### config.mk
export PLATFORM = ihp-sg13g2
export DESIGN_NAME = vsram_read_ctrl_flat
export DESIGN_NICKNAME = d
export VERILOG_FILES = /design/src/rtl/vsram_read_ctrl_pkg.sv /design/src/rtl/vsram_read_ctrl_if.sv /design/src/rtl/vsram_bank_decode.sv /design/src/rtl/vsram_read_ctrl.sv /design/src/flat_wrapper.sv
export SDC_FILE = /design/constraint.sdc
export NUM_CORES = 1
export LEC_CHECK = 0
export BUFFER_PORTS_ARGS = -buffer_cell sg13g2_buf_2
export CORE_MARGIN = 20
export CORE_UTILIZATION = 46
export CTS_CLUSTER_SIZE = 5
export DETAILED_ROUTE_END_ITERATION = 6
export PLACE_DENSITY = 0.89
export REMOVE_ABC_BUFFERS = 1
export SLEW_MARGIN = 5
export SYNTH_ARGS = -nofsm -noshare
export SYNTH_HDL_FRONTEND = slang
export SYNTH_SLANG_ARGS = --single-unit
### constraint.sdc
create_clock -name clock -period 1.3 [get_ports clock]
set_input_delay 0.065 -clock clock [delete_from_list [all_inputs] [get_ports clock]]
set_output_delay 0.065 -clock clock [all_outputs]
set_load 0.01 [all_outputs]
### src/rtl/vsram_read_ctrl_pkg.sv
// Shared vSRAM constants and types.
// Used by both the read and write paths.
package vsram_read_ctrl_pkg;

  localparam int VSRAM_NUM_BANKS = 4;
  localparam int VSRAM_ADDR_W    = 9;
  localparam int VSRAM_DATA_W    = 48;
  localparam int VSRAM_CNT_W     = 3;

  localparam logic [VSRAM_ADDR_W-1:0] VSRAM_IDLE_ADDR = 9'h0FF;

  typedef logic [1:0]              vsram_bank_t;
  typedef logic [VSRAM_ADDR_W-1:0] vsram_addr_t;
  typedef logic [VSRAM_DATA_W-1:0] vsram_data_t;
  typedef logic [VSRAM_CNT_W-1:0]  vsram_cnt_t;

  typedef enum logic [1:0] {
    ST_IDLE,
    ST_ISSUE,
    ST_WAIT,
    ST_DONE
  } vsram_rd_state_e;

endpackage

### src/rtl/vsram_read_ctrl_if.sv
// Request/response and SRAM bank bus of the vSRAM read path.
// slave = controller side, master = requester and SRAM models.
interface vsram_read_ctrl_if;
  import vsram_read_ctrl_pkg::*;

  logic        in_readReq;
  vsram_bank_t in_vsramNum;
  vsram_addr_t in_colNum;
  logic        readReady;
  logic        readVsramDoneFlag;
  vsram_data_t out_dataReadVal;

  vsram_addr_t sram_1_readAddressline;
  vsram_addr_t sram_2_readAddressline;
  vsram_addr_t sram_3_readAddressline;
  vsram_addr_t sram_4_readAddressline;
  logic        sram_1_readEnable;
  logic        sram_2_readEnable;
  logic        sram_3_readEnable;
  logic        sram_4_readEnable;
  vsram_data_t sram_1_readData;
  vsram_data_t sram_2_readData;
  vsram_data_t sram_3_readData;
  vsram_data_t sram_4_readData;

  modport slave (
    input  in_readReq, in_vsramNum, in_colNum,
    input  sram_1_readData, sram_2_readData,
    input  sram_3_readData, sram_4_readData,
    output readReady, readVsramDoneFlag,
    output out_dataReadVal,
    output sram_1_readAddressline,
    output sram_2_readAddressline,
    output sram_3_readAddressline,
    output sram_4_readAddressline,
    output sram_1_readEnable, sram_2_readEnable,
    output sram_3_readEnable, sram_4_readEnable
  );

  modport master (
    output in_readReq, in_vsramNum, in_colNum,
    output sram_1_readData, sram_2_readData,
    output sram_3_readData, sram_4_readData,
    input  readReady, readVsramDoneFlag,
    input  out_dataReadVal,
    input  sram_1_readAddressline,
    input  sram_2_readAddressline,
    input  sram_3_readAddressline,
    input  sram_4_readAddressline,
    input  sram_1_readEnable, sram_2_readEnable,
    input  sram_3_readEnable, sram_4_readEnable
  );

endinterface

### src/rtl/vsram_bank_decode.sv
// One-hot bank enable and address fan-out.
// Unselected banks park on IDLE_ADDR.
module vsram_bank_decode
  import vsram_read_ctrl_pkg::*;
#(
  parameter vsram_addr_t IDLE_ADDR = VSRAM_IDLE_ADDR
) (
  input  vsram_bank_t                       i_bank,
  input  vsram_addr_t                       i_col,
  input  logic                              i_strobe,
  output logic [VSRAM_NUM_BANKS-1:0]        o_en,
  output vsram_addr_t [VSRAM_NUM_BANKS-1:0] o_addr
);

  always_comb begin
    o_en   = '0;
    o_addr = {VSRAM_NUM_BANKS{IDLE_ADDR}};
    for (int i = 0; i < VSRAM_NUM_BANKS; i++) begin
      if (i_strobe && i_bank == vsram_bank_t'(i)) begin
        o_en[i]   = 1'b1;
        o_addr[i] = i_col;
      end
    end
  end

endmodule

### src/rtl/vsram_read_ctrl.sv
// Single-word read controller for the four-bank vSRAM.
// Issues one strobe, waits the bank latency, returns the word.
module vsram_read_ctrl
  import vsram_read_ctrl_pkg::*;
#(
  parameter int unsigned SRAM_RD_LATENCY = 1,
  parameter vsram_addr_t IDLE_ADDR       = VSRAM_IDLE_ADDR
) (
  input  logic               clock,
  input  logic               reset,
  vsram_read_ctrl_if.slave   bus
);

  localparam vsram_cnt_t LAT_M1 =
    vsram_cnt_t'(SRAM_RD_LATENCY - 1);

  vsram_rd_state_e r_state;
  vsram_rd_state_e w_nxt;
  vsram_bank_t     r_bank;
  vsram_bank_t     w_bank;
  vsram_addr_t     r_col;
  vsram_addr_t     w_col;
  vsram_cnt_t      r_cnt;
  vsram_cnt_t      w_cnt;
  logic            r_ready;
  logic            r_done;
  vsram_data_t     r_data;
  vsram_data_t     w_rdata;
  logic            w_acc;
  logic            w_cap;

  logic [VSRAM_NUM_BANKS-1:0]        r_en;
  logic [VSRAM_NUM_BANKS-1:0]        w_en;
  vsram_addr_t [VSRAM_NUM_BANKS-1:0] r_addr;
  vsram_addr_t [VSRAM_NUM_BANKS-1:0] w_addr;

  assign w_acc = bus.in_readReq & r_ready;

  always_comb begin
    w_nxt  = r_state;
    w_bank = r_bank;
    w_col  = r_col;
    w_cnt  = r_cnt;
    w_cap  = 1'b0;
    unique case (r_state)
      ST_IDLE, ST_DONE: begin
        w_nxt = ST_IDLE;
        if (w_acc) begin
          w_nxt  = ST_ISSUE;
          w_bank = bus.in_vsramNum;
          w_col  = bus.in_colNum;
        end
      end
      ST_ISSUE: begin
        w_nxt = ST_WAIT;
        w_cnt = LAT_M1;
      end
      ST_WAIT: begin
        if (r_cnt == '0) begin
          w_nxt = ST_DONE;
          w_cap = 1'b1;
        end else begin
          w_cnt = r_cnt - vsram_cnt_t'(1);
        end
      end
      default: w_nxt = ST_IDLE;
    endcase
  end

  // Capture mux follows the latched bank only.
  always_comb begin
    w_rdata = bus.sram_1_readData;
    unique case (r_bank)
      2'd0: w_rdata = bus.sram_1_readData;
      2'd1: w_rdata = bus.sram_2_readData;
      2'd2: w_rdata = bus.sram_3_readData;
      2'd3: w_rdata = bus.sram_4_readData;
      default: w_rdata = bus.sram_1_readData;
    endcase
  end

  vsram_bank_decode #(
    .IDLE_ADDR (IDLE_ADDR)
  ) u_dec (
    .i_bank   (w_bank),
    .i_col    (w_col),
    .i_strobe (w_nxt == ST_ISSUE),
    .o_en     (w_en),
    .o_addr   (w_addr)
  );

  always_ff @(posedge clock) begin
    if (reset) begin
      r_state <= ST_IDLE;
      r_bank  <= '0;
      r_col   <= '0;
      r_cnt   <= '0;
      r_ready <= 1'b0;
      r_done  <= 1'b0;
      r_data  <= '0;
      r_en    <= '0;
      r_addr  <= {VSRAM_NUM_BANKS{IDLE_ADDR}};
    end else begin
      r_state <= w_nxt;
      r_bank  <= w_bank;
      r_col   <= w_col;
      r_cnt   <= w_cnt;
      r_ready <= (w_nxt == ST_IDLE) ||
                 (w_nxt == ST_DONE);
      r_done  <= (w_nxt == ST_DONE);
      r_en    <= w_en;
      r_addr  <= w_addr;
      if (w_cap) r_data <= w_rdata;
    end
  end

  assign bus.readReady         = r_ready;
  assign bus.readVsramDoneFlag = r_done;
  assign bus.out_dataReadVal   = r_data;

  assign bus.sram_1_readEnable = r_en[0];
  assign bus.sram_2_readEnable = r_en[1];
  assign bus.sram_3_readEnable = r_en[2];
  assign bus.sram_4_readEnable = r_en[3];

  assign bus.sram_1_readAddressline = r_addr[0];
  assign bus.sram_2_readAddressline = r_addr[1];
  assign bus.sram_3_readAddressline = r_addr[2];
  assign bus.sram_4_readAddressline = r_addr[3];

endmodule

### src/flat_wrapper.sv
// flat-port wrapper written by rule: the top's interface ports become plain ports
module vsram_read_ctrl_flat import vsram_read_ctrl_pkg::*;
#(
  parameter int unsigned SRAM_RD_LATENCY = 1,
  parameter vsram_addr_t IDLE_ADDR       = VSRAM_IDLE_ADDR
)
  (clock, reset, bus_in_readReq, bus_in_vsramNum, bus_in_colNum, bus_sram_1_readData, bus_sram_2_readData, bus_sram_3_readData, bus_sram_4_readData, bus_readReady, bus_readVsramDoneFlag, bus_out_dataReadVal, bus_sram_1_readAddressline, bus_sram_2_readAddressline, bus_sram_3_readAddressline, bus_sram_4_readAddressline, bus_sram_1_readEnable, bus_sram_2_readEnable, bus_sram_3_readEnable, bus_sram_4_readEnable);
  vsram_read_ctrl_if bus_i ();
  input  logic clock;
  input  logic reset;
  input wire logic [$bits(bus_i.in_readReq)-1:0] bus_in_readReq;
  input wire logic [$bits(bus_i.in_vsramNum)-1:0] bus_in_vsramNum;
  input wire logic [$bits(bus_i.in_colNum)-1:0] bus_in_colNum;
  input wire logic [$bits(bus_i.sram_1_readData)-1:0] bus_sram_1_readData;
  input wire logic [$bits(bus_i.sram_2_readData)-1:0] bus_sram_2_readData;
  input wire logic [$bits(bus_i.sram_3_readData)-1:0] bus_sram_3_readData;
  input wire logic [$bits(bus_i.sram_4_readData)-1:0] bus_sram_4_readData;
  output wire logic [$bits(bus_i.readReady)-1:0] bus_readReady;
  output wire logic [$bits(bus_i.readVsramDoneFlag)-1:0] bus_readVsramDoneFlag;
  output wire logic [$bits(bus_i.out_dataReadVal)-1:0] bus_out_dataReadVal;
  output wire logic [$bits(bus_i.sram_1_readAddressline)-1:0] bus_sram_1_readAddressline;
  output wire logic [$bits(bus_i.sram_2_readAddressline)-1:0] bus_sram_2_readAddressline;
  output wire logic [$bits(bus_i.sram_3_readAddressline)-1:0] bus_sram_3_readAddressline;
  output wire logic [$bits(bus_i.sram_4_readAddressline)-1:0] bus_sram_4_readAddressline;
  output wire logic [$bits(bus_i.sram_1_readEnable)-1:0] bus_sram_1_readEnable;
  output wire logic [$bits(bus_i.sram_2_readEnable)-1:0] bus_sram_2_readEnable;
  output wire logic [$bits(bus_i.sram_3_readEnable)-1:0] bus_sram_3_readEnable;
  output wire logic [$bits(bus_i.sram_4_readEnable)-1:0] bus_sram_4_readEnable;
  assign bus_i.in_readReq = bus_in_readReq;
  assign bus_i.in_vsramNum = bus_in_vsramNum;
  assign bus_i.in_colNum = bus_in_colNum;
  assign bus_i.sram_1_readData = bus_sram_1_readData;
  assign bus_i.sram_2_readData = bus_sram_2_readData;
  assign bus_i.sram_3_readData = bus_sram_3_readData;
  assign bus_i.sram_4_readData = bus_sram_4_readData;
  assign bus_readReady = bus_i.readReady;
  assign bus_readVsramDoneFlag = bus_i.readVsramDoneFlag;
  assign bus_out_dataReadVal = bus_i.out_dataReadVal;
  assign bus_sram_1_readAddressline = bus_i.sram_1_readAddressline;
  assign bus_sram_2_readAddressline = bus_i.sram_2_readAddressline;
  assign bus_sram_3_readAddressline = bus_i.sram_3_readAddressline;
  assign bus_sram_4_readAddressline = bus_i.sram_4_readAddressline;
  assign bus_sram_1_readEnable = bus_i.sram_1_readEnable;
  assign bus_sram_2_readEnable = bus_i.sram_2_readEnable;
  assign bus_sram_3_readEnable = bus_i.sram_3_readEnable;
  assign bus_sram_4_readEnable = bus_i.sram_4_readEnable;
  vsram_read_ctrl #(.SRAM_RD_LATENCY(SRAM_RD_LATENCY), .IDLE_ADDR(IDLE_ADDR)) u_core (.clock(clock), .reset(reset), .bus(bus_i));
endmodule
### ihp-sg13g2_excerpts/config.mk
# Some lines of ihp-sg13g2/config.mk
# The design's config.mk overrides what is set with ?=.
export DONT_USE_CELLS += \
sg13g2_lgcp_1 \
sg13g2_sighold \
sg13g2_slgcp_1 \
sg13g2_dfrbp_2
export IO_PLACER_V ?= Metal2
export IO_PLACER_H ?= Metal3
export MIN_ROUTING_LAYER    ?= Metal2
export MAX_ROUTING_LAYER    ?= Metal5
### ihp-sg13g2_excerpts/tech.lef
# Some lines of ihp-sg13g2/lef/sg13g2_tech.lef
LAYER Metal2
  TYPE ROUTING ;
  DIRECTION VERTICAL ;
  PITCH 0.48 ;
  WIDTH 0.20 ;
END Metal2
LAYER Metal3
  TYPE ROUTING ;
  DIRECTION HORIZONTAL ;
  PITCH 0.42 ;
  WIDTH 0.20 ;
END Metal3
LAYER Metal4
  TYPE ROUTING ;
  DIRECTION VERTICAL ;
  PITCH 0.48 ;
  WIDTH 0.20 ;
END Metal4
LAYER Metal5
  TYPE ROUTING ;
  DIRECTION HORIZONTAL ;
  PITCH 0.42 ;
  WIDTH 0.20 ;
END Metal5
# Some lines of ihp-sg13g2/lef/sg13g2_stdcell.lef
SITE CoreSite
  CLASS CORE ;
  SIZE 0.48 BY 3.78 ;
END CoreSite
### ihp-sg13g2_excerpts/setRC.tcl
# Some lines of ihp-sg13g2/setRC.tcl
# kohm/um and pF/um, for estimates until the routed wires are extracted.
set_layer_rc -layer Metal2 -resistance 2.53519E-03 -capacitance 1.69121E-04
set_layer_rc -layer Metal3 -resistance 1.54329E-03 -capacitance 1.82832E-04
set_layer_rc -layer Metal4 -resistance 6.31424E-04 -capacitance 1.66454E-04
set_layer_rc -layer Metal5 -resistance 6.84051E-04 -capacitance 8.57431E-05
set_wire_rc -signal -resistance 2.07259E-03 -capacitance 1.73072E-04
set_wire_rc -clock -resistance 2.48603E-03 -capacitance 1.44812E-04
### ihp-sg13g2_excerpts/cells.lib
/* Excerpt of the cell library that the flow read, with its values unchanged. It holds, for a
   selection of cell families, the type with the most total area after synthesis (run 1). It also
   covers part of the worst setup path after layout (run 1). Some of that path's arcs have their
   delay table, in full. Everything else is left out. */
/* ihp-sg13g2/lib/sg13g2_stdcell_typ_1p20V_25C.lib */
library (sg13g2_stdcell_typ_1p20V_25C) {
  delay_model : table_lookup;
  capacitive_load_unit (1,pf);
  leakage_power_unit : "1pW";
  time_unit : "1ns";
  voltage_unit : "1V";
  nom_temperature : 25;
  nom_voltage : 1.2;
  operating_conditions (sg13g2_stdcell_typ_1p20V_25C) {
    process : 1;
    temperature : 25;
    voltage : 1.2;
  }
  lu_table_template (TIMING_DELAY_7x7ds1) {
    variable_1 : input_net_transition;
    variable_2 : total_output_net_capacitance;
  }
  cell (sg13g2_dfrbpq_1) {
    area : 48.9888;
    cell_leakage_power : 510.516;
    pin (Q) {
      direction : "output";
      function : "IQ";
    }
    pin (CLK) {
      direction : "input";
      capacitance : 0.00276968;
    }
    pin (D) {
      direction : "input";
      capacitance : 0.00141962;
    }
    pin (RESET_B) {
      direction : "input";
      capacitance : 0.00508666;
    }
    ff (IQ,IQN) {
      clear : "RESET_B'";
      clocked_on : "CLK";
      next_state : "D";
    }
  }
  cell (sg13g2_inv_1) {
    area : 5.4432;
    cell_leakage_power : 63.0032;
    pin (Y) {
      direction : "output";
      function : "!(A)";
    }
    pin (A) {
      direction : "input";
      capacitance : 0.00286745;
    }
  }
  cell (sg13g2_mux4_1) {
    area : 38.1024;
    cell_leakage_power : 464.975;
    pin (X) {
      direction : "output";
      function : "(A0*(!S0*!S1))+(A1*(S0*!S1))+(A2*(!S0*S1))+(A3*(S0*S1))";
    }
    pin (A0) {
      direction : "input";
      capacitance : 0.0027824;
    }
    pin (A1) {
      direction : "input";
      capacitance : 0.00275974;
    }
    pin (A2) {
      direction : "input";
      capacitance : 0.00278105;
    }
    pin (A3) {
      direction : "input";
      capacitance : 0.00284281;
    }
    pin (S0) {
      direction : "input";
      capacitance : 0.00824878;
    }
    pin (S1) {
      direction : "input";
      capacitance : 0.00501805;
    }
  }
  cell (sg13g2_nand2_1) {
    area : 7.2576;
    cell_leakage_power : 81.2456;
    pin (Y) {
      direction : "output";
      function : "!(A*B)";
    }
    pin (A) {
      direction : "input";
      capacitance : 0.00288593;
    }
    pin (B) {
      direction : "input";
      capacitance : 0.00297812;
    }
  }
  cell (sg13g2_nand3_1) {
    area : 9.072;
    pin (Y) {
      direction : "output";
      function : "!(A*B*C)";
      timing () {
        related_pin : "A";
        timing_sense : negative_unate;
        timing_type : combinational;
        cell_fall (TIMING_DELAY_7x7ds1) {
          index_1 ("0.0186, 0.0966, 0.174, 0.3294, 0.6408, 1.263, 2.5074");
          index_2 ("0.001, 0.0234, 0.039, 0.0648, 0.108, 0.18, 0.3");
          values ( \
            "0.0439296, 0.180243, 0.273306, 0.426913, 0.684112, 1.11264, 1.82685", \
            "0.0694206, 0.217081, 0.310674, 0.464647, 0.722055, 1.15111, 1.86538", \
            "0.0856332, 0.252329, 0.347774, 0.502035, 0.759518, 1.18809, 1.90242", \
            "0.108146, 0.311207, 0.416124, 0.575859, 0.834069, 1.2623, 1.97746", \
            "0.140848, 0.401689, 0.527262, 0.708536, 0.98259, 1.41476, 2.12781", \
            "0.187646, 0.531913, 0.692326, 0.915855, 1.23504, 1.70455, 2.43509", \
            "0.254861, 0.712685, 0.926169, 1.21319, 1.61689, 2.17871, 2.99382" \
          );
        }
      }
    }
    pin (A) {
      direction : "input";
      capacitance : 0.00287977;
    }
    pin (B) {
      direction : "input";
      capacitance : 0.00300949;
    }
    pin (C) {
      direction : "input";
      capacitance : 0.00297917;
    }
  }
  cell (sg13g2_nor3_2) {
    area : 16.3296;
    pin (Y) {
      direction : "output";
      function : "!(A+B+C)";
      timing () {
        related_pin : "C";
        timing_sense : negative_unate;
        timing_type : combinational;
        cell_rise (TIMING_DELAY_7x7ds1) {
          index_1 ("0.0186, 0.0966, 0.174, 0.3294, 0.6408, 1.263, 2.5074");
          index_2 ("0.001, 0.0468, 0.078, 0.1296, 0.216, 0.36, 0.6");
          values ( \
            "0.0462979, 0.253526, 0.390759, 0.617562, 0.997037, 1.62928, 2.68308", \
            "0.0695274, 0.282839, 0.420789, 0.648393, 1.02916, 1.66096, 2.71514", \
            "0.0837911, 0.313448, 0.451341, 0.678827, 1.05892, 1.69223, 2.74592", \
            "0.103388, 0.372808, 0.514885, 0.74282, 1.1224, 1.75539, 2.80949", \
            "0.131708, 0.469908, 0.631673, 0.872589, 1.25616, 1.88833, 2.94145", \
            "0.171893, 0.606864, 0.806901, 1.08925, 1.50625, 2.1514, 3.20189", \
            "0.229713, 0.794729, 1.05377, 1.40776, 1.91268, 2.63493, 3.73142" \
          );
        }
      }
    }
    pin (A) {
      direction : "input";
      capacitance : 0.00575969;
    }
    pin (B) {
      direction : "input";
      capacitance : 0.0057518;
    }
    pin (C) {
      direction : "input";
      capacitance : 0.00557185;
    }
  }
  cell (sg13g2_o21ai_1) {
    area : 9.072;
    cell_leakage_power : 126.64;
    pin (Y) {
      direction : "output";
      function : "!((A1+A2)*B1)";
    }
    pin (A1) {
      direction : "input";
      capacitance : 0.00337155;
    }
    pin (A2) {
      direction : "input";
      capacitance : 0.0033406;
    }
    pin (B1) {
      direction : "input";
      capacitance : 0.00320963;
    }
  }
  cell (sg13g2_xnor2_1) {
    area : 14.5152;
    pin (Y) {
      direction : "output";
      function : "!(A^B)";
      timing () {
        related_pin : "A";
        timing_sense : non_unate;
        timing_type : combinational;
        cell_rise (TIMING_DELAY_7x7ds1) {
          index_1 ("0.0186, 0.0966, 0.174, 0.3294, 0.6408, 1.263, 2.5074");
          index_2 ("0.001, 0.0234, 0.039, 0.0648, 0.108, 0.18, 0.3");
          values ( \
            "0.0543961, 0.186415, 0.276347, 0.425112, 0.673708, 1.0878, 1.77715", \
            "0.0819378, 0.218583, 0.308879, 0.457737, 0.706543, 1.12047, 1.81123", \
            "0.0990472, 0.246367, 0.337443, 0.486359, 0.735361, 1.15033, 1.8393", \
            "0.12188, 0.295512, 0.392438, 0.544284, 0.793939, 1.20834, 1.89846", \
            "0.150674, 0.374493, 0.486539, 0.652652, 0.911142, 1.32857, 2.01918", \
            "0.186094, 0.487448, 0.627663, 0.825129, 1.11529, 1.55645, 2.25615", \
            "0.232454, 0.638056, 0.827124, 1.08221, 1.43543, 1.94333, 2.70026" \
          );
        }
      }
    }
    pin (A) {
      direction : "input";
      capacitance : 0.00562179;
    }
    pin (B) {
      direction : "input";
      capacitance : 0.00508831;
    }
  }
}
== Cells and area after synthesis (run 1), for the excerpt's cell types ==
{| class="wikitable"
|+ Instances and area
! library cell !! count !! area of all instances (um2)
|-
| dfrbpq_1 || 97 || 4751.9
|-
| mux4_1 || 48 || 1828.9
|-
| nand2_1 || 87 || 631.4
|-
| o21ai_1 || 49 || 444.5
|-
| inv_1 || 50 || 272.2
|-
| nor3_2 || 1 || 16.3
|-
| xnor2_1 || 1 || 14.5
|-
| nand3_1 || 1 || 9.1
|-
| other types (19) || 79 || 727.5
|-
| all cells || 413 || 8696.4
|}

== Slew, load and delay along the final worst setup path (run 1) ==
Loads are pin plus wire capacitance. Wire resistance can move a delay away from a plain table lookup.

* Path type: register -> register
* Clock arrival at the launching flip-flop: 0.3310 ns

{| class="wikitable"
|+ Arcs
! library cell !! arc !! edge in and out !! wire delay to the input (ns) !! slew at the input (ns) !! fanout !! load (pF) !! arc delay (ns)
|-
| dfrbpq_1 || CLK to Q || rise to rise || 0.0000 || 0.0346 || 5 || 0.0234 || 0.2294
|-
| xnor2_1 || A to Y || rise to rise || 0.0002 || 0.1012 || 5 || 0.0251 || 0.2298
|-
| nand3_1 || A to Y || rise to fall || 0.0004 || 0.2297 || 2 || 0.0059 || 0.1328
|-
| buf_1 || A to X || fall to fall || 0.0000 || 0.1060 || 1 || 0.0078 || 0.1051
|-
| nor3_2 || C to Y || fall to rise || 0.0001 || 0.0353 || 2 || 0.0064 || 0.0757
|-
| buf_1 || A to X || rise to rise || 0.0000 || 0.0782 || 8 || 0.0394 || 0.1857
|-
| nand2_1 || B to Y || rise to fall || 0.0007 || 0.1658 || 1 || 0.0046 || 0.0918
|}

* Data arrival time: 1.3828 ns
* Required time: 1.5084 ns
* Slack: 0.1256 ns

==> metrics.md, run 1 <==
| Metric | Value |
|---|---|
| Max Cap Viol | 0 |
| CP arrival | 1380 ps |
| Status | finished, violations left |
| Most common cell after layout, fill and taps aside | buf_2 |
| Initial Util | 0.479 |
| Synth Register Bits | 97 |
| DIE AREA | 31500 um2 |
| Vias per inst | 4.88 |
| Starting DRT DRC Count | 221 |
| Nets@finish | 1057 |
| Util after Layout | 0.709 |
| DP Wirelength | 21700 um |
| Hold WC Path Type | input pin to register |
| Die Wd | 177 um |
| Detail Route Antenna Nets | 0 |
| CP most frequent cell | buf_1 |
| Worst Path Required | 1510 ps |
| Port buffer count | 295 |
| Final Critical Period | 1170 ps |
| Clock Path Buffers | 2 |
| Height of the chip | 177 um |
| Synthesized area | 8700 um2 |
| First-pass GRT wire length | 35600 um |
| CTS clock-pin slew for the worst setup and hold paths | 40 ps |
| Worst setup EP type | register |
| Total power | 7.26 mW |
| Final Cycle Share | 0.903 |
| Worst reg2reg setup slack | 130 ps |
| Crit-path max cell delay | 230 ps |
| Crit path max fanout | 8 |
| CP delay by family, top | simple AND/OR/NAND/NOR gates |
| Post-synthesis sequential area ratio | 0.546 |
| Max-fanout violation count | 1 |
| Syn Area/Cell | 21.1 um2 |
| Antenna diodes | 0 |
| Worst-margin pin slew | 266 ps |
| YS warnings | 1 |
| Leak | 426 nW |
| WL Metal2 | 13400 um |
| Initial antenna violation count | 0 |
| Residual DRC count | 0 |
| Power Density | 563 nW/um2 |
| Area contributors post-synth | dfrbpq_1 (55%), mux4_1 (21%), nand2_1 (7.3%) |
| Core Box Area | 18200 um2 |
| Wire per inst | 29.2 um |
| Critical-path top delay cell | dfrbpq_1 |
| Max VDD drop | 10.5 mV |
| Ys flop type | dfrbpq_1 |
| Setup slack at placement | -20.7 ps |
| Clock Sink Count | 97 |
| Vias | 4214 |
| Unrepaired setup endpoints after global routing | no |
| Most frequent cells in the layout | buf_2 (304), dfrbpq_1 (97), tiehi (97) |
| Largest net degree at the start of global routing | 17 |
| Critical path class | register to register |
| Vias in the first global route | 4560 |
| CTS Root Cell | buf_4 |
| Slew headroom | 0.894 |
| TritonCTS clock tree | done |
| Yosys top cell by area | dfrbpq_1 |
| Synth unique cells | 27 |
| Cts repair resizes | 0 |
| Fin. Hold Viols | 0 |
| Setup-failing EPs final | 0 |
| Ports | 296 |
| Failing checks | max-fanout violations |
| Slew Limit Fails | 0 |
| CP bufs+invs | 2 |
| Synth top area share | 0.546 |
| Detailed Route WL | 25300 um |
| Tap Count | 0 |
| Startpoint Class | register |
| Clock Latency Late Sink | 340 ps |
| FP Rows | 35 |
| First drt pass iteration count | 4 |
| Area Overhead vs Synth | 48.1% |
| Grt ovf | 0 |
| Max Clock Freq | 0.852 GHz |
| CTS H-tree lvls | 4 |
| Metal3 wire length | 11700 um |
| GPL Wtd Cong | 0.595 |
| Cell Chain, Critical Path | xnor2_1 > nand3_1 > buf_1 > nor3_2 > buf_1 > nand2_1 |
| Share of layout cells above drive strength 1 | 0.383 |
| Post-route setup slack | 126 ps |
| Gr usage total | 0.104 |
| CTS buffer count | 17 |
| Final Skew | 4.88 ps |
| Metal4 Wirelength | 242 um |
| Gate Count Post-Synth | 413 |
worst paths after layout:
kind,endpoint,cells past startpoint,start
setup reg to reg,u_core.bus.sram_1_readAddressline[2]$_SDFF_PP1_,6,u_core.r_state[1]$_SDFF_PP0_
hold / removal,u_core.bus.out_dataReadVal[10]$_SDFFE_PP0P_,4,bus_sram_1_readData[10]
setup / recovery,u_core.bus.sram_1_readAddressline[2]$_SDFF_PP1_,6,u_core.r_state[1]$_SDFF_PP0_
hold reg to reg,u_core.bus.out_dataReadVal[12]$_SDFFE_PP0P_,2,u_core.bus.out_dataReadVal[12]$_SDFFE_PP0P_
where the power goes:
group | internal (mW) | switching [mW] | total (mW)
Sequential | 4.18 | 0.0702 | 4.25
Clock | 0.963 | 0.760 | 1.72
Combinational | 0.696 | 0.589 | 1.29
tightest hold or removal path: stages:
cell and delay (ps):
buf_2 60, mux4_1 170, nand2_1 40, o21ai_1 40
repair_timing:
item                                    CTS  global route
endpoints found under the setup margin   30             0
hold endpoints to repair                 47             0
setup buffers                             2             0
hold buffers                             13             0
layout make-up:
class / count / area (um2)
fillers: 824 / 5280
flip-flops and latches: 97 / 4750
multi-input cells: 231 / 3360
repair buffers: 357 / 3320
tie cells: 97 / 704
clock buffers: 17 / 392
inverters: 50 / 272
clock inverters: 15 / 81.6
flip-flops by register name (all words and copies together), names as in the netlist:
signal / flops
u_core.bus.out_dataReadVal: 48
u_core.bus.readReady: 1
u_core.bus.readVsramDoneFlag: 1
u_core.bus.sram_1_readAddressline: 9
u_core.bus.sram_2_readAddressline: 9
u_core.bus.sram_3_readAddressline: 9
u_core.bus.sram_4_readAddressline: 9
u_core.r_bank: 2
u_core.r_cnt: 3
u_core.r_en: 4
u_core.r_state: 2
synthesized netlist by cell type, drive strengths merged (2+ instances only):
| library cell | number |
|---|---|
| inv | 50 |
| or2 | 2 |
| nor2b | 2 |
| dfrbpq | 97 |
| o21ai | 49 |
| nor3 | 9 |
| mux4 | 48 |
| buf | 34 |
| a21oi | 5 |
| nor2 | 14 |
| nand2 | 87 |
| nand2b | 5 |
| nor4 | 3 |
stage by stage:
stage	cell area, um2	hold slack (ps)	setup TNS (ps)	std cells
after floorplan	9090	118	-43740	475
after global placement	12200	250	0	817
after detailed placement	12200	256	-57.3	817
after CTS	12900	50.5	0	864
after global routing	12900	40.9	0	864
final	12900	66.6	0	864
kinds of logic (layout without fill, tap and decap cells):
kind of cell              after synthesis  after routing  synth area share
AOI/OAI and AO/OA                      55             55            0.0576
buffers and inverters                  84            439            0.0659
xor gates and xnor gates                1              1           0.00167
other                                   1             97          0.000835
muxes                                  48             48             0.210
DFF                                    97             97             0.546
and+or+nand+nor                       127            127             0.117
per-layer routing:
metal | vias up | track usage | part of all wire
Metal1 | 2326 | - | -
Metal2 | 1829 | 0.260 | 0.53
Metal3 | 57 | 0.167 | 0.46
Metal4 | 2 | 0.000724 | 0.0096
Metal5 | - | 0 | 0.00024
Power figures use the tool's default switching activity.
==> run 2: changes to the inputs <==
--- a/config.mk
+++ b/config.mk
@@ -5,9 +5,10 @@
 export SDC_FILE = /design/constraint.sdc
 export NUM_CORES = 1
 export LEC_CHECK = 0
+export ABC_AREA = 1
 export BUFFER_PORTS_ARGS = -buffer_cell sg13g2_buf_2
 export CORE_MARGIN = 20
-export CORE_UTILIZATION = 46
+export CORE_UTILIZATION = 48
 export CTS_CLUSTER_SIZE = 5
 export DETAILED_ROUTE_END_ITERATION = 6
 export PLACE_DENSITY = 0.89
==> metrics.md, run 2 <==
| Metric | Value |
|---|---|
| Most frequent cells after synthesis | inv_1 (159), nand2_1 (153), dfrbpq_1 (106), o21ai_1 (91), a21oi_1 (61) |
| CP arrival | 1370 ps (about the same) |
| Sequential Area | 5190 um2 (+9.3%) |
| Port buffer count | 295 (unchanged) |
| Max-fanout violation count | 1 (unchanged) |
| DIE AREA | 34400 um2 (+9.2%) |
| Failing checks | max-fanout violations |
| Final Cycle Share | 0.924 (+0.0202) |
| Synthesized area | 10200 um2 (+17%) |
| Post-synthesis sequential area ratio | 0.511 (-0.0354) |
| Clock Sink Count | 106 (+9.3%) |
| TritonCTS clock tree | done |
| CTS buffer count | 17 (unchanged) |
| Total power | 9.57 mW (+32%) |
| Area taken by multi-input logic gates | 3780 um2 (+12%) |
| Initial Util | 0.501 (+0.0223) |
| CTS Root Cell | buf_8 |
| Worst Setup SP | u_core.r_state[0]$_SDFF_PP0_ |
| Wire per inst | 23.4 um (-20%) |
| Synth top area share | 0.511 (-0.0354) |
| Largest family of logic cells by synthesized area | simple AND/OR/NAND/NOR gates |
| YS warnings | 1 (unchanged) |
| Area Overhead vs Synth | 45.7% |
| RR Startpoint | u_core.r_state[0]$_SDFF_PP0_ |
| Grt peak-use layer | Metal2 |
| Worst reg2reg setup slack | 100 ps (-30 ps) |
| Global Route Metal4 Usage | 0 (-0.000724) |
| Status | finished, violations left |
| Worst Path Required | 1470 ps (-40 ps) |
| Worst-margin pin slew | 292 ps (+25.7 ps) |
| Fillcell total | 964 (+17%) |
| Most common cell after layout, fill and taps aside | buf_2 |
| Largest net degree at the start of global routing | 17 (unchanged) |
| Ys flop type | dfrbpq_1 |
| Unrepaired setup endpoints after global routing | no |
| Detail Route Antenna Nets | 0 (unchanged) |
| Worst setup EP type | register |
| Tap Count | 0 (unchanged) |
| CTS clock-pin slew for the worst setup and hold paths | 30 ps (about the same) |
| Initial antenna violation count | 0 (unchanged) |
| WL Metal2 | 14500 um (+8.7%) |
| FP Rows | 37 (+5.7%) |
| Max VDD drop | 10.1 mV (-3.7%) |
| Area contributors post-synth | dfrbpq_1 (51%), nand2_1 (11%), inv_1 (8.5%) |
| Compound-Gate Fraction of Synth Area | 0.136 (+0.0781) |
| Die Wd | 185 um (+4.5%) |
| Synth Register Bits | 106 (+9.3%) |
| Crit path max fanout | 8 (unchanged) |
| Nets@finish | 1419 (+34%) |
| Clock Path Buffers | 2 (unchanged) |
| Gate Count Post-Synth | 755 (+83%) |
| Vias in the first global route | 6069 (+33%) |
| Yosys top cell by area | dfrbpq_1 |
| Starting DRT DRC Count | 315 (+43%) |
| Final Skew | 3.37 ps (-1.52 ps) |
| Fin. Hold Viols | 0 (unchanged) |
| Reg2Reg Capture Point | u_core.r_col[2]$_SDFF_PP0_ |
| Max Cap Viol | 0 (unchanged) |
| Max reg flops | 48 (unchanged) |
| Synth unique cells | 18 (-33%) |
| Final Critical Period | 1200 ps (+26.3 ps) |
| Height of the chip | 185 um (+4.5%) |
| Top-count cell post-synth | inv_1 |
| Post-synthesis mux area share | 0 (-0.210) |
| GPL Wtd Cong | 0.654 (+9.9%) |
| First drt pass iteration count | 4 (unchanged) |
| Metal3 wire length | 13300 um (+14%) |
| Critical path class | register to register |
| CTS H-tree lvls | 4 (unchanged) |
| GRT Metal3 Usage | 0.182 (+0.0146) |
| Ports | 296 (unchanged) |
| Vias | 5936 (+41%) |
| Antenna diodes | 0 (unchanged) |
| Core Box Area | 20300 um2 (+12%) |
| Residual DRC count | 0 (unchanged) |
| Max Clock Freq | 0.833 GHz (-2.2%) |
| Metal2 Resource Use GR | 0.271 (+0.0110) |
| Leak | 441 nW (+3.6%) |
| Share of layout cells above drive strength 1 | 0.271 (-0.112) |
| # Post-CTS Setup Buffers | 0 (-2) |
| Critical Path End | u_core.r_col[2]$_SDFF_PP0_ |
| Vias per inst | 4.88 (about the same) |
| Reg2reg path depth | 7 (+1) |
| Grt ovf | 0 (unchanged) |
| Syn Area/Cell | 13.5 um2 (-36%) |
| Slew headroom | 0.883 (-0.0102) |
| Metal4 Wirelength | 704 um (+190%) |
| Setup-failing EPs final | 0 (unchanged) |
| Gr usage total | 0.111 (+0.00646) |
| Startpoint Class | register |
| DP Wirelength | 23800 um (+9.9%) |
| Clock Latency Late Sink | 290 ps (-50 ps) |
| Simple-Gate Fraction of Synth Area | 0.233 (+0.116) |
| Slew Limit Fails | 0 (unchanged) |
| First-pass GRT wire length | 42200 um (+19%) |
| Util after Layout | 0.730 (+0.0208) |
| XOR/XNOR Fraction of Synth Area | 0.00286 (+0.00119) |
| Most frequent cells in the layout | buf_2 (301), inv_1 (165), nand2_1 (153) |
| Hold WC Path Type | input pin to register |
| Hold slack final | 35.8 ps (-30.8 ps) |
| Detailed Route WL | 28500 um (+13%) |
| Power Density | 647 nW/um2 (+15%) |
[run 2: worst max-delay path, stage by stage, from the launching register on]
cell and delay, ps:
dfrbpq_1 220, xnor2_1 150, nand2_2 150, buf_2 160, buf_1 140, nor2_1 130
a21oi_2 80, nor2_1 60
[run 2: worst min-delay path by stage]
stage | from | end | cells after the start
after floorplan | reset | u_core.bus.readReady$_SDFF_PP0_ | 1
after global placement | bus_in_colNum[5] | u_core.bus.sram_2_readAddressline[5]$_SDFF_PP1_ | 3
after detailed placement | bus_in_colNum[5] | u_core.bus.sram_2_readAddressline[5]$_SDFF_PP1_ | 3
after CTS | bus_in_readReq | u_core.bus.readReady$_SDFF_PP0_ | 4
after global routing | bus_in_readReq | u_core.bus.readReady$_SDFF_PP0_ | 4
final | reset | u_core.bus.out_dataReadVal[7]$_SDFFE_PP0P_ | 3
[run 2: metal layers]
| layer | vias to the layer above | part of all wire |
|---|---|---|
| Metal2 | 2599 | 0.51 |
| Metal4 | 0 | 0.025 |
| Metal1 | 3208 | - |
| Metal5 | - | 0 |
| Metal3 | 129 | 0.47 |
[run 2: logic make-up (layout without fill, tap and decap cells)]
group           after synthesis  count (layout)
other cells                   1             106
flops                       106             106
buf+inv                     199             556
simple gates                295             295
compound gates              152             152
xor+xnor                      2               2
[run 2: repair_timing]
item / CTS / global route
hold buffers: 8 / 0
resized for setup: 0 / 2
setup endpoints to repair: 0 / 5
endpoints found under the hold margin: 10 / 0
[run 2: report_power, final]
group	internal (mW)	switching, mW
clock	1.85	0.927
combinational	0.820	1.04
sequential	4.81	0.125
[run 2: stage by stage]
| stage | cell area, um2 | std cells | setup TNS, ps | setup slack [ps] |
|---|---|---|---|---|
| 2_1_floorplan | 10600 | 820 | -73030 | -1450 |
| 3_3_place_gp | 13900 | 1186 | 0 | 159 |
| 3_5_place_dp | 13900 | 1186 | 0 | 104 |
| 4_1_cts | 14800 | 1217 | 0 | 94.0 |
| 5_1_grt | 14800 | 1217 | 0 | 0.543 |
| 6_report | 14800 | 1217 | 0 | 99.4 |
[run 2: cell type report]
| type | count | area share |
|---|---|---|
| Clock inverter | 6 | 0.00221 |
| Multi-Input combinational cell | 449 | 0.255 |
| Clock buffer | 17 | 0.0506 |
| Tie cell | 106 | 0.0520 |
| Inverter | 159 | 0.0585 |
| Sequential cell | 106 | 0.351 |
| Timing Repair Buffer | 374 | 0.231 |
==> run 3: changes to the inputs <==
--- a/config.mk
+++ b/config.mk
@@ -9,6 +9,7 @@
 export BUFFER_PORTS_ARGS = -buffer_cell sg13g2_buf_2
 export CORE_MARGIN = 20
 export CORE_UTILIZATION = 48
+export CTS_BUF_LIST = sg13g2_buf_16
 export CTS_CLUSTER_SIZE = 5
 export DETAILED_ROUTE_END_ITERATION = 6
 export PLACE_DENSITY = 0.89
==> metrics.md, run 3 (synthesis gave the netlist of run 2 again) <==
| Metric | Value |
|---|---|
| Failing checks | max-fanout violations |
| Worst Path Required | 1390 ps (-80 ps) |
| Clock Path Buffers | 2 (unchanged) |
| Largest net degree at the start of global routing | 17 (unchanged) |
| Die Wd | 185 um (unchanged) |
| CTS Root Cell | buf_16 |
| CP most frequent cell | nor2_1 |
| CTS H-tree lvls | 4 (unchanged) |
| TritonCTS clock tree | done |
| Ports | 296 (unchanged) |
| Status | finished, violations left |
| Final Cycle Share | 0.922 (-0.00143) |
| Leak | 444 nW (+0.69%) |
| Hold WC Path Type | input pin to register |
| Cell Chain, Critical Path | xnor2_1 > nand2_2 > buf_2 > buf_1 > nor2_1 > a21oi_2 > nor2_1 |
| CP arrival | 1290 ps (-80 ps) |
| Gr usage total | 0.109 (-0.00190) |
| Wire per inst | 23.3 um (-0.61%) |
| First-pass GRT wire length | 41700 um (-1.3%) |
| Area Overhead vs Synth | 44.6% |
| Startpoint Class | register |
| Detail Route Antenna Nets | 0 (unchanged) |
| Share of layout cells above drive strength 1 | 0.273 (+0.00179) |
| CP delay by family, top | simple AND/OR/NAND/NOR gates |
| Core Box Area | 20300 um2 (unchanged) |
| Slew Limit Fails | 0 (unchanged) |
| Unrepaired setup endpoints after global routing | no |
| Initial antenna violation count | 0 (unchanged) |
| Detailed Route WL | 28100 um (-1.3%) |
| CP bufs+invs | 2 (unchanged) |
| Max VDD drop | 10.1 mV (-0.64%) |
| Port buffer count | 295 (unchanged) |
| Most common cell after layout, fill and taps aside | buf_2 |
| Final Cell Area | 14700 um2 (-0.74%) |
| Fin. Hold Viols | 0 (unchanged) |
| Critical-path top delay cell | dfrbpq_1 |
| Max reg flops | 48 (unchanged) |
| Starting DRT DRC Count | 280 (-11%) |
| Max-fanout violation count | 1 (unchanged) |
| GPL Wtd Cong | 0.654 (unchanged) |
| Vias in the first global route | 6019 (-0.82%) |
| DIE AREA | 34400 um2 (unchanged) |
| Crit-path max cell delay | 220 ps (about the same) |
| Critical path class | register to register |
| Fin Setup TNS | 0 ps (unchanged) |
| Crit path max fanout | 8 (unchanged) |
| Hold_buf cts | 0 (-8) |
| First drt pass iteration count | 4 (unchanged) |
| Setup-failing EPs final | 0 (unchanged) |
| Cts repair resizes | 0 (unchanged) |
| FP Rows | 37 (unchanged) |
| Final Skew | 6.73 ps (+3.36 ps) |
| Worst-margin pin slew | 288 ps (-4.25 ps) |
| Max Cap Viol | 0 (unchanged) |
| Residual DRC count | 0 (unchanged) |
| Final Critical Period | 1200 ps (-1.85 ps) |
| Nets@finish | 1411 (-0.56%) |
| Worst setup EP type | register |
| CTS buffer count | 17 (unchanged) |
| DP Wirelength | 23800 um (unchanged) |
| CTS clock-pin slew for the worst setup and hold paths | 30 ps (about the same) |
| Clock Latency Late Sink | 210 ps (-80 ps) |
| Initial Util | 0.501 (unchanged) |
| Grt ovf | 0 (unchanged) |
| Vias per inst | 4.88 (about the same) |
| Most frequent cells in the layout | buf_2 (301), inv_1 (165), nand2_1 (153) |
| Vias | 5895 (-0.69%) |
| Final non-filler cell total | 1209 (-0.66%) |
| Area of placed instances | 13900 um2 (unchanged) |
| Clock Sink Count | 106 (unchanged) |
| Tap Count | 0 (unchanged) |
| # Post-CTS Setup Buffers | 0 (unchanged) |
| Antenna diodes | 0 (unchanged) |
| Height of the chip | 185 um (unchanged) |
| Power Density | 654 nW/um2 (+1.1%) |
| Max Clock Freq | 0.834 GHz (+0.15%) |
| Placed Cells incl. Taps | 1186 (unchanged) |
| Slew headroom | 0.885 (+0.00170) |
run 3: changes by cell type in the layout (fill, tap and decap cells not counted):
cell	previous run	this run
buf_16	16	17
buf_8	5	4
dlygate4sd3_1	8	0
run 3: final timing paths:
| path | startpoint | cells past startpoint | to | slack (ps) |
|---|---|---|---|---|
| max reg2reg | u_core.r_state[0]$_SDFF_PP0_ | 7 | u_core.r_col[2]$_SDFF_PP0_ | 100 |
| min reg2reg | u_core.r_cnt[2]$_SDFFE_PP0P_ | 2 | u_core.r_cnt[2]$_SDFFE_PP0P_ | 290 |
| max | u_core.r_state[0]$_SDFF_PP0_ | 7 | u_core.r_col[2]$_SDFF_PP0_ | 100 |
| min | bus_in_colNum[4] | 3 | u_core.bus.sram_2_readAddressline[4]$_SDFF_PP1_ | 30 |
run 3: through the flow:
stage          worst slack [ps]  hold WS (ps)  utilization  power, mW
2_1_floorplan             -1450           118            -       5.93
3_3_place_gp                159           244        0.685       6.73
3_5_place_dp                104           243        0.685       6.78
4_1_cts                    95.3          9.52        0.724       9.64
5_1_grt                   0.534          23.2        0.725       9.98
6_report                    101          29.4        0.725       9.60
run 3: power breakdown:
part	internal (mW)	switching [mW]
clock	1.90	0.926
sequential	4.81	0.124
combinational	0.807	1.03
run 3: layout make-up:
cell class                 count  area, um2
inverter                     159        865
timing repair buffer         366       3280
clock inverter                 6       32.7
sequential                   106       5190
fill                         977       5580
tie                          106        769
multi-input combinational    449       3780
clock buffer                  17        771
run 3: metal layers:
metal / vias up / GRT usage / routed length, um
Metal5: - / 0 / 0
Metal4: 0 / 0.000658 / 761
Metal3: 115 / 0.182 / 13200
Metal2: 2588 / 0.261 / 14200
Metal1: 3192 / - / -
run 3: tightest hold or removal path: cells and delay by family:
kind / cells / cell delay (ps)
buf+inv: 2 / 100
simple gates: 1 / 50
